File: src/rtl/clock_set_ctrl.sv
// clock_set_ctrl -- time-of-day register set with a mode/inc setting FSM.
//
// Ports
//   clk    in   rising-edge clock for all state
//   reset  in   synchronous, active-high reset (priority over all pulses)
//   tick   in   1 Hz enable pulse; advances time only in RUN
//   mode   in   pulse; advances the setting state
//   inc    in   pulse; increments the field selected by the setting state
//   hr     out  hours   0-23 (registered)
//   min    out  minutes 0-59 (registered)
//   sec    out  seconds 0-59 (registered)
//   state  out  RUN=0 SET_HR=1 SET_MIN=2 SET_SEC=3 SET_AL_HR=4 SET_AL_MIN=5
//   alarm  out  alarm-match flag (only with CLOCK_SET_CTRL_ALARM_EN)
//
// Build option: define CLOCK_SET_CTRL_ALARM_EN to add the alarm registers,
// the two alarm-setting states and the alarm port. Without it, SET_SEC
// returns straight to RUN.

module clock_set_ctrl (
  input  logic       clk,
  input  logic       reset,
  input  logic       tick,
  input  logic       mode,
  input  logic       inc,
  output logic [5:0] hr,
  output logic [6:0] min,
  output logic [6:0] sec,
  output logic [2:0] state
`ifdef CLOCK_SET_CTRL_ALARM_EN
  ,
  output logic       alarm
`endif
);

`ifdef CLOCK_SET_CTRL_ALARM_EN
  typedef enum logic [2:0] {
    RUN        = 3'd0,
    SET_HR     = 3'd1,
    SET_MIN    = 3'd2,
    SET_SEC    = 3'd3,
    SET_AL_HR  = 3'd4,
    SET_AL_MIN = 3'd5
  } state_t;
`else
  typedef enum logic [2:0] {
    RUN     = 3'd0,
    SET_HR  = 3'd1,
    SET_MIN = 3'd2,
    SET_SEC = 3'd3
  } state_t;
`endif

  state_t cur;

  // state output is the FSM register itself
  assign state = cur;

  // Modular increment helpers
  function automatic logic [5:0] hr_inc(input logic [5:0] v);
    return (v == 6'd23) ? '0 : v + 6'd1;
  endfunction

  function automatic logic [6:0] m60_inc(input logic [6:0] v);
    return (v == 7'd59) ? '0 : v + 7'd1;
  endfunction

`ifdef CLOCK_SET_CTRL_ALARM_EN
  logic [5:0] al_hr;
  logic [6:0] al_min;
  logic       al_match;

  // Match is evaluated on the current registered time, so alarm rises
  // one cycle after the matching time is displayed.
  assign al_match = (cur == RUN) && (hr == al_hr) && (min == al_min) &&
                    (sec == 7'd0);
`endif

  always_ff @(posedge clk) begin
    if (reset) begin
      cur    <= RUN;
      hr     <= '0;
      min    <= '0;
      sec    <= '0;
`ifdef CLOCK_SET_CTRL_ALARM_EN
      al_hr  <= '0;
      al_min <= '0;
      alarm  <= 1'b0;
`endif
    end else begin
      case (cur)
        RUN: begin
          // full carry chain: 23:59:59 -> 00:00:00 in a single tick
          if (tick) begin
            if (sec == 7'd59) begin
              sec <= '0;
              if (min == 7'd59) begin
                min <= '0;
                hr  <= hr_inc(hr);
              end else begin
                min <= min + 7'd1;
              end
            end else begin
              sec <= sec + 7'd1;
            end
          end
          // mode together with tick: both take effect
          if (mode) cur <= SET_HR;
        end
        SET_HR: begin
          if (mode)     cur <= SET_MIN;
          else if (inc) hr  <= hr_inc(hr);
        end
        SET_MIN: begin
          if (mode)     cur <= SET_SEC;
          else if (inc) min <= m60_inc(min);
        end
        SET_SEC: begin
`ifdef CLOCK_SET_CTRL_ALARM_EN
          if (mode)     cur <= SET_AL_HR;
`else
          if (mode)     cur <= RUN;
`endif
          else if (inc) sec <= '0;
        end
`ifdef CLOCK_SET_CTRL_ALARM_EN
        SET_AL_HR: begin
          if (mode)     cur   <= SET_AL_MIN;
          else if (inc) al_hr <= hr_inc(al_hr);
        end
        SET_AL_MIN: begin
          if (mode)     cur    <= RUN;
          else if (inc) al_min <= m60_inc(al_min);
        end
`endif
        default: cur <= RUN;
      endcase

`ifdef CLOCK_SET_CTRL_ALARM_EN
      // user pulse dismisses; otherwise latch on match, drop once the
      // minute moves past the alarm minute
      if (mode || inc)           alarm <= 1'b0;
      else if (al_match)         alarm <= 1'b1;
      else if (min != al_min)    alarm <= 1'b0;
`endif
    end
  end

endmodule

File: config.mk
export PLATFORM = asap7
export DESIGN_NAME = clock_set_ctrl
export DESIGN_NICKNAME = d
export VERILOG_FILES = /design/src/rtl/clock_set_ctrl.sv
export SDC_FILE = /design/constraint.sdc
export NUM_CORES = 1
export LEC_CHECK = 0
export CORE_MARGIN = 1.2
export CORE_UTILIZATION = 35
export CORNER = BC
export DETAILED_ROUTE_END_ITERATION = 12
export DONT_BUFFER_PORTS = 1
export PLACE_DENSITY = 0.63
export SLEW_MARGIN = 20
export SYNTH_ARGS = -nofsm -noshare
export SYNTH_HDL_FRONTEND = slang
export SYNTH_SLANG_ARGS = --single-unit
export TNS_END_PERCENT = 50
File: constraint.sdc
# times in ps, capacitances in fF
create_clock -name clk -period 250 [get_ports clk]
set_input_delay 12.5 -clock clk [delete_from_list [all_inputs] [get_ports clk]]
set_output_delay 12.5 -clock clk [all_outputs]
set_load 5 [all_outputs]
==> summary.txt, run 1 <==
GLOBAL ROUTE
-------------------------------------------------------------------------------
Largest net degree at the start of global routing ................           13
GR Overflow Total ................................................            0
Wire length of the first global-routing pass .....................       502 um
Total global-route track usage ...................................        4.38%
Number of global-route vias before repair ........................        1,128

PLACE
-------------------------------------------------------------------------------
Total placed cells including tap cells ...........................          194
RD Place Congestion ..............................................        0.489
Port-buffer cells ................................................            0
Half-perimeter wire length after placement .......................       259 um

SYNTHESIS
-------------------------------------------------------------------------------
Post-synthesis cell area .........................................   18.3 sq um
Count of synthesis-stage warnings from yosys .....................            1
Flip-flop and latch count after synthesis ........................           22
Synthesized net count ............................................          154
Share of the yosys chip area belonging to registers ..............        35.1%
Number of instances in the synthesized netlist ...................          149
Post-Syn Area per Cell ...........................................  0.123 sq um
Netlist cell types ...............................................           28

CLOCK TREE
-------------------------------------------------------------------------------
TritonCTS clock tree .............................................         done
Later-pin clock latency in the skew report .......................        35 ps
H-tree depth .....................................................            1
Cell at the root of the clock tree ............................... BUFx2_ASAP7_75t_R
Number of buffers added by the clock tree synthesis step .........            3
CTS clk-pin slew, worst paths ....................................        28 ps
Sinks on the clock net ...........................................           22
Maximum buffer depth of the clock tree ...........................            2

CRITICAL PATH
-------------------------------------------------------------------------------
Worst path depth .................................................            6
Most frequent cell on the critical path .......................... OR4x1_ASAP7_75t_R
Cells on worst reg2reg path ......................................            6
Worst reg2reg setup slack ........................................        33 ps
Crit path launch type ............................................         flop
Critical R2R Capture .............................................       min[5]
Worst setup path startpoint ......................................     state[0]
Top fanout value on the critical path ............................            7
Critical path arrival ............................................       248 ps
Cells traversed along the worst timing path ...................... INVx2, OR4x1, AO21x1, OR4x1, AOI21x1, BUFx2
Worst reg2reg startpoint .........................................     state[0]
End of the critical path .........................................       min[5]
Worst Path Required ..............................................       280 ps
Slowest Stage Delay on Critical Path .............................        61 ps
Type of the setup path with the least slack ......................   reg -> reg
Buf+Inv Stages, Crit Path ........................................            2
Type of element capturing the critical path ......................         flop
Cell class contributing the biggest share of worst-path delay .... simple AND/OR/NAND/NOR gates
Cell with the biggest individual delay on the critical path ...... DFFHQNx1_ASAP7_75t_R

TIMING
-------------------------------------------------------------------------------
Minimum period implied by the final worst setup slack ............       217 ps
Tightest hold margin .............................................      4.67 ps
Number of pins with negative max-slew slack in the final report ..            0
Hold Vio Cnt, Final ..............................................            0
Final cycle utilization of the critical path .....................        86.9%
Transition time of the tightest slew-check pin ...................      56.3 ps
Maximum achievable frequency .....................................     4600 MHz
Setup_tns ........................................................         0 ps
Clock skew after layout ..........................................      2.29 ps
Total setup violations reported at the end of the flow ...........            0
Worst slew margin ................................................        82.4%
Setup repair after global routing missed its margin ..............           no

MIN PATH
-------------------------------------------------------------------------------
Worst min path class .............................................    in -> reg
Worst hold path depth ............................................            3

ROUTING
-------------------------------------------------------------------------------
Vias post-DR .....................................................        1,219
Via density per instance .........................................         6.03
WL per Instance ..................................................      1.58 um
Final antenna-violating net count ................................            0
Number of DRC markers after the initial detailed-route iteration .           36
Routed M2 length .................................................       112 um
M4 routed wirelength .............................................        40 um
Total iterations of the first detailed-routing run ...............            2
Total wire length ................................................       319 um
Wire length on M3 ................................................       146 um
DRC errors left ..................................................            0

DIE
-------------------------------------------------------------------------------
Die X ............................................................      9.62 um
Total I/O pin count ..............................................           28
Area enclosed by the die boundary ................................   92.6 sq um
Starting utilization of the core area ............................        36.2%
Area of the placeable core .......................................   50.4 sq um
Number of core rows ..............................................           26
Height of the die ................................................      9.62 um

FINAL LAYOUT
-------------------------------------------------------------------------------
Area added between synthesis and finish ..........................        7.98%
Core utilization of the finished layout ..........................        39.1%
Post-layout net count ............................................          156
Finished Layout Cells ............................................          202
Fraction of layout cells with a size suffix above 1 ..............        28.0%
Count of inserted antenna diode cells ............................            0

OUTCOME
-------------------------------------------------------------------------------
Result of the run ................................................    completed

PWR
-------------------------------------------------------------------------------
Leak .............................................................      11.4 nW
Peak VDD IR ......................................................      2620 uV
Areal power density over the cells ............................... 12,600 mW/mm^2

FLOW RUN
-------------------------------------------------------------------------------
Number of max-cap violations .....................................            0

==> registers in the layout, summed over array words and instances (netlist names) <==
name	cells
hr	6
state	2
min	7
sec	7
==> timing repair <==
action,in CTS,in global routing
setup buffers,0,0
gates resized for setup,0,0
endpoints found under the hold margin,11,0
setup endpoints to repair,0,0
hold buffers,4,0
==> area by class of cell <==
class | instances | area [sq um]
Fill cell | 255 | 30.7
Multi-Input combinational cell | 94 | 10.0
Sequential cell | 22 | 6.42
Tap cell | 52 | 1.52
Inverter | 25 | 1.11
Clock buffer | 4 | 0.335
Timing Repair Buffer | 4 | 0.292
Tie cell | 1 | 0.0437
==> power by group <==
part / total, mW / switching [mW] / internal [mW]
clock: 0.0669 / 0.0409 / 0.0260
sequential: 0.142 / 0.00530 / 0.137
combinational: 0.0394 / 0.0238 / 0.0157
==> cells in the mapped netlist <==
library cell / count / area, sq um
BUFx3_ASAP7_75t_R: 2 / 0.175
OAI21x1_ASAP7_75t_R: 6 / 0.700
INVx2_ASAP7_75t_R: 1 / 0.0583
OR5x1_ASAP7_75t_R: 1 / 0.117
OR3x1_ASAP7_75t_R: 10 / 0.875
AND3x1_ASAP7_75t_R: 13 / 1.14
NAND2x1_ASAP7_75t_R: 4 / 0.350
OA31x2_ASAP7_75t_R: 1 / 0.219
AND5x1_ASAP7_75t_R: 1 / 0.117
OA21x2_ASAP7_75t_R: 4 / 0.408
OR3x2_ASAP7_75t_R: 1 / 0.102
TIELOx1_ASAP7_75t_R: 1 / 0.0437
DFFHQNx1_ASAP7_75t_R: 22 / 6.42
BUFx6f_ASAP7_75t_R: 2 / 0.292
OR2x2_ASAP7_75t_R: 4 / 0.350
BUFx2_ASAP7_75t_R: 3 / 0.219
AOI21x1_ASAP7_75t_R: 4 / 0.467
AOI221x1_ASAP7_75t_R: 1 / 0.204
NOR2x1_ASAP7_75t_R: 4 / 0.350
AND2x2_ASAP7_75t_R: 11 / 0.962
INVx1_ASAP7_75t_R: 24 / 1.05
OR4x1_ASAP7_75t_R: 4 / 0.408
NOR3x1_ASAP7_75t_R: 1 / 0.160
NAND3x1_ASAP7_75t_R: 2 / 0.321
XNOR2x2_ASAP7_75t_R: 6 / 0.962
AO31x2_ASAP7_75t_R: 2 / 0.467
OA211x2_ASAP7_75t_R: 4 / 0.467
AO21x1_ASAP7_75t_R: 10 / 0.875
==> per-layer routing <==
metal	vias up	part of all wire [%]	global-route usage, %
M3	72	46	8.44
M6	0	0	0
M4	19	13	2.66
M1	496	-	-
M2	632	35	8.23
M5	0	6.0	2.20
M7	-	0	0
==> worst reg2reg max path: stages (launching register included) <==
cell	delay, ps
DFFHQNx1_ASAP7_75t_R	61
INVx2_ASAP7_75t_R	24
OR4x1_ASAP7_75t_R	40
AO21x1_ASAP7_75t_R	34
OR4x1_ASAP7_75t_R	32
AOI21x1_ASAP7_75t_R	9
BUFx2_ASAP7_75t_R	14
==> cells in the final DEF, fill, tap and decap left out <==
cell / synthesis / routed
OA31x2_ASAP7_75t_R: 1 / 1
OR2x2_ASAP7_75t_R: 4 / 4
BUFx2_ASAP7_75t_R: 3 / 7
AO21x1_ASAP7_75t_R: 10 / 10
NOR2x1_ASAP7_75t_R: 4 / 4
DFFHQNx1_ASAP7_75t_R: 22 / 22
OR4x1_ASAP7_75t_R: 4 / 4
AOI21x1_ASAP7_75t_R: 4 / 4
AO31x2_ASAP7_75t_R: 2 / 2
AND5x1_ASAP7_75t_R: 1 / 1
XNOR2x2_ASAP7_75t_R: 6 / 6
NAND2x1_ASAP7_75t_R: 4 / 4
AOI221x1_ASAP7_75t_R: 1 / 1
NOR3x1_ASAP7_75t_R: 1 / 1
AND3x1_ASAP7_75t_R: 13 / 13
OR3x2_ASAP7_75t_R: 1 / 1
BUFx4f_ASAP7_75t_R: 0 / 1
OA21x2_ASAP7_75t_R: 4 / 4
OA211x2_ASAP7_75t_R: 4 / 4
OAI21x1_ASAP7_75t_R: 6 / 6
INVx1_ASAP7_75t_R: 24 / 24
AND2x2_ASAP7_75t_R: 11 / 11
NAND3x1_ASAP7_75t_R: 2 / 2
INVx2_ASAP7_75t_R: 1 / 1
OR3x1_ASAP7_75t_R: 10 / 10
OR5x1_ASAP7_75t_R: 1 / 1
TIELOx1_ASAP7_75t_R: 1 / 1
==> worst min-delay path by stage <==
stage,start,to,slack [ps]
2_1_floorplan,reset,min[5],7
3_3_place_gp,reset,min[5],8
3_5_place_dp,reset,min[5],9
4_1_cts,mode,state[1],4
5_1_grt,mode,state[1],4
6_report,mode,state[1],5
==> cells by family after synthesis <==
family,after synthesis,synth area share [%]
other cells,1,0.239
compound gates,32,20.8
xor+xnor,6,5.27
flops,22,35.1
buf+inv,32,9.82
simple gates,56,28.7
==> through the flow <==
stage	worst slack, ps	power [mW]	area (sq um)
5_1_grt	27.7	0.257	19.7
6_report	32.8	0.249	19.7
2_1_floorplan	53.6	0.186	18.3
4_1_cts	33.1	0.251	19.7
3_5_place_dp	43.2	0.186	19.1
3_3_place_gp	47.1	0.185	19.1
Note: power is estimated with default switching activity, not from simulation.
==> run 2, diff against run 1 <==
--- a/config.mk
+++ b/config.mk
@@ -10,7 +10,7 @@
 export CORNER = BC
 export DETAILED_ROUTE_END_ITERATION = 12
 export DONT_BUFFER_PORTS = 1
-export PLACE_DENSITY = 0.63
+export PLACE_DENSITY_LB_ADDON = 0.2
 export SLEW_MARGIN = 20
 export SYNTH_ARGS = -nofsm -noshare
 export SYNTH_HDL_FRONTEND = slang
==> summary.txt, run 2 (synthesized netlist as in run 1, its figures left out) <==
FINAL LAYOUT
-------------------------------------------------------------------------------
Area added between synthesis and finish ..........................        7.98%
Area occupied by multi-input gates ...............................   10.0 sq um
Leading cell type in the layout, fill and taps excluded .......... INVx1_ASAP7_75t_R
Number of filler instances in the final layout ...................          266
Largest registers in the final layout ............................ min x7, sec x7, hr x6
Commonest cells after routing, fill and taps aside ............... INVx1_ASAP7_75t_R, DFFHQNx1_ASAP7_75t_R, AND3x1_ASAP7_75t_R
Register area ....................................................   6.42 sq um
Fraction of layout cells with a size suffix above 1 ..............        28.0%
Count of inserted antenna diode cells ............................            0
Post-layout net count ............................................          156

DIE
-------------------------------------------------------------------------------
Die X ............................................................      9.62 um
Area of the placeable core .......................................   50.4 sq um
Starting utilization of the core area ............................        36.2%
Height of the die ................................................      9.62 um
Total I/O pin count ..............................................           28
Area enclosed by the die boundary ................................   92.6 sq um
Number of core rows ..............................................           26

TIMING
-------------------------------------------------------------------------------
Minimum period implied by the final worst setup slack ............       217 ps
Number of pins with negative max-slew slack in the final report ..            0
Clock skew after layout ..........................................      4.14 ps
Setup repair after global routing missed its margin ..............           no
Final cycle utilization of the critical path .....................        86.7%
Post-layout worst setup margin ...................................      33.2 ps
Worst slew margin ................................................        82.3%
Maximum achievable frequency .....................................     4610 MHz
Transition time of the tightest slew-check pin ...................      56.5 ps
Setup_tns ........................................................         0 ps
Hold Vio Cnt, Final ..............................................            0
Total setup violations reported at the end of the flow ...........            0

GLOBAL ROUTE
-------------------------------------------------------------------------------
GR Overflow Total ................................................            0
Wire length of the first global-routing pass .....................       524 um
Total global-route track usage ...................................        4.56%
Largest net degree at the start of global routing ................           13
Number of global-route vias before repair ........................        1,213

CLOCK TREE
-------------------------------------------------------------------------------
CTS clk-pin slew, worst paths ....................................        30 ps
Maximum buffer depth of the clock tree ...........................            2
Later-pin clock latency in the skew report .......................        37 ps
Cell at the root of the clock tree ............................... BUFx2_ASAP7_75t_R
TritonCTS clock tree .............................................         done
Number of buffers added by the clock tree synthesis step .........            3
Number of gates resized after cts ................................            0
Sinks on the clock net ...........................................           22
H-tree depth .....................................................            1

CRITICAL PATH
-------------------------------------------------------------------------------
Worst reg2reg startpoint .........................................     state[0]
Type of the setup path with the least slack ......................   reg -> reg
Worst reg2reg setup slack ........................................        33 ps
Slowest Stage Delay on Critical Path .............................        61 ps
Cells traversed along the worst timing path ...................... INVx2, OR4x1, AO21x1, OR4x1, AOI21x1, BUFx2
Buf+Inv Stages, Crit Path ........................................            2
Most frequent cell on the critical path .......................... OR4x1_ASAP7_75t_R
Critical R2R Capture .............................................       min[5]
Worst Path Required ..............................................       282 ps
Critical path arrival ............................................       249 ps
Type of element capturing the critical path ......................         flop
Top fanout value on the critical path ............................            7
Cell class contributing the biggest share of worst-path delay .... simple AND/OR/NAND/NOR gates
Worst setup path startpoint ......................................     state[0]
Cells on worst reg2reg path ......................................            6
Cell with the biggest individual delay on the critical path ...... DFFHQNx1_ASAP7_75t_R
Crit path launch type ............................................         flop

ROUTING
-------------------------------------------------------------------------------
Number of DRC markers after the initial detailed-route iteration .           25
Wire length on M3 ................................................       151 um
Vias post-DR .....................................................        1,213
Routed M2 length .................................................       126 um
Total iterations of the first detailed-routing run ...............            2
WL per Instance ..................................................      1.65 um
M4 routed wirelength .............................................        41 um
Final antenna-violating net count ................................            0
Via density per instance .........................................         6.00
Top Metal Used ...................................................           M5
Total wire length ................................................       334 um
DRC errors left ..................................................            0

MIN PATH
-------------------------------------------------------------------------------
End of the worst hold path .......................................     state[1]
Startpoint of the worst hold path ................................         mode
Worst hold path depth ............................................            3
Worst min path class .............................................    in -> reg

PLACE
-------------------------------------------------------------------------------
RD Place Congestion ..............................................        0.536
Half-perimeter wire length after placement .......................       265 um
Post-place setup slack ...........................................      41.6 ps
Port-buffer cells ................................................            0

PWR
-------------------------------------------------------------------------------
Peak VDD IR ......................................................      2290 uV
Areal power density over the cells ............................... 12,700 mW/mm^2
Leak .............................................................      11.4 nW
Overall power consumption ........................................     0.251 mW

OUTCOME
-------------------------------------------------------------------------------
Result of the run ................................................    completed

FLOW RUN
-------------------------------------------------------------------------------
Number of max-cap violations .....................................            0

## run 2: cell counts in the layout (fill, tap and decap cells not counted)
Identical to the previous run, type by type.
## run 2: per-stage QoR
| stage | instance area, sq um | cells | hold WS, ps | util [%] |
|---|---|---|---|---|
| floorplan | 18.3 | 149 | 7.23 | - |
| global placement | 19.1 | 194 | 7.82 | 37.9 |
| detailed placement | 19.1 | 194 | 8.11 | 37.9 |
| CTS | 19.7 | 202 | 2.81 | 39.1 |
| global route | 19.7 | 202 | 1.88 | 39.1 |
| finish | 19.7 | 202 | 3.49 | 39.1 |
## run 2: cell type report
cell class	instances	share of cell area (%)
Sequential cell	22	32.5
Multi-Input combinational cell	94	50.8
Tap cell	52	7.69
Timing Repair Buffer	4	1.48
Inverter	25	5.62
Tie cell	1	0.222
Clock buffer	4	1.70
## run 2: tightest hold or removal path, cell delays in order
cell and delay [ps]:
BUFx2_ASAP7_75t_R 13, AO21x1_ASAP7_75t_R 15, AND3x1_ASAP7_75t_R 12
## run 2: worst max path at each step
stage               endpoint  cells past startpoint
finish                min[5]                      6
global route          min[5]                      6
CTS                   min[5]                      6
detailed placement    min[5]                      5
global placement      min[5]                      5
floorplan             min[5]                      6
## run 2: timing repair
action                                 4_1_cts  5_1_grt
hold buffers                                 4        0
setup buffers                                0        0
endpoints found under the hold margin       11        0
## run 2: where the power goes
part | switching (mW) | total [mW] | internal (mW)
logic | 0.0238 | 0.0395 | 0.0157
clock network | 0.0431 | 0.0692 | 0.0260
registers | 0.00537 | 0.143 | 0.137
## run 2: metal layers
metal,global-route usage [%],vias to the layer above
M1,-,496
M2,9.02,639
M3,8.75,61
M4,2.88,17
M5,1.69,0
M6,0,0
M7,0,-
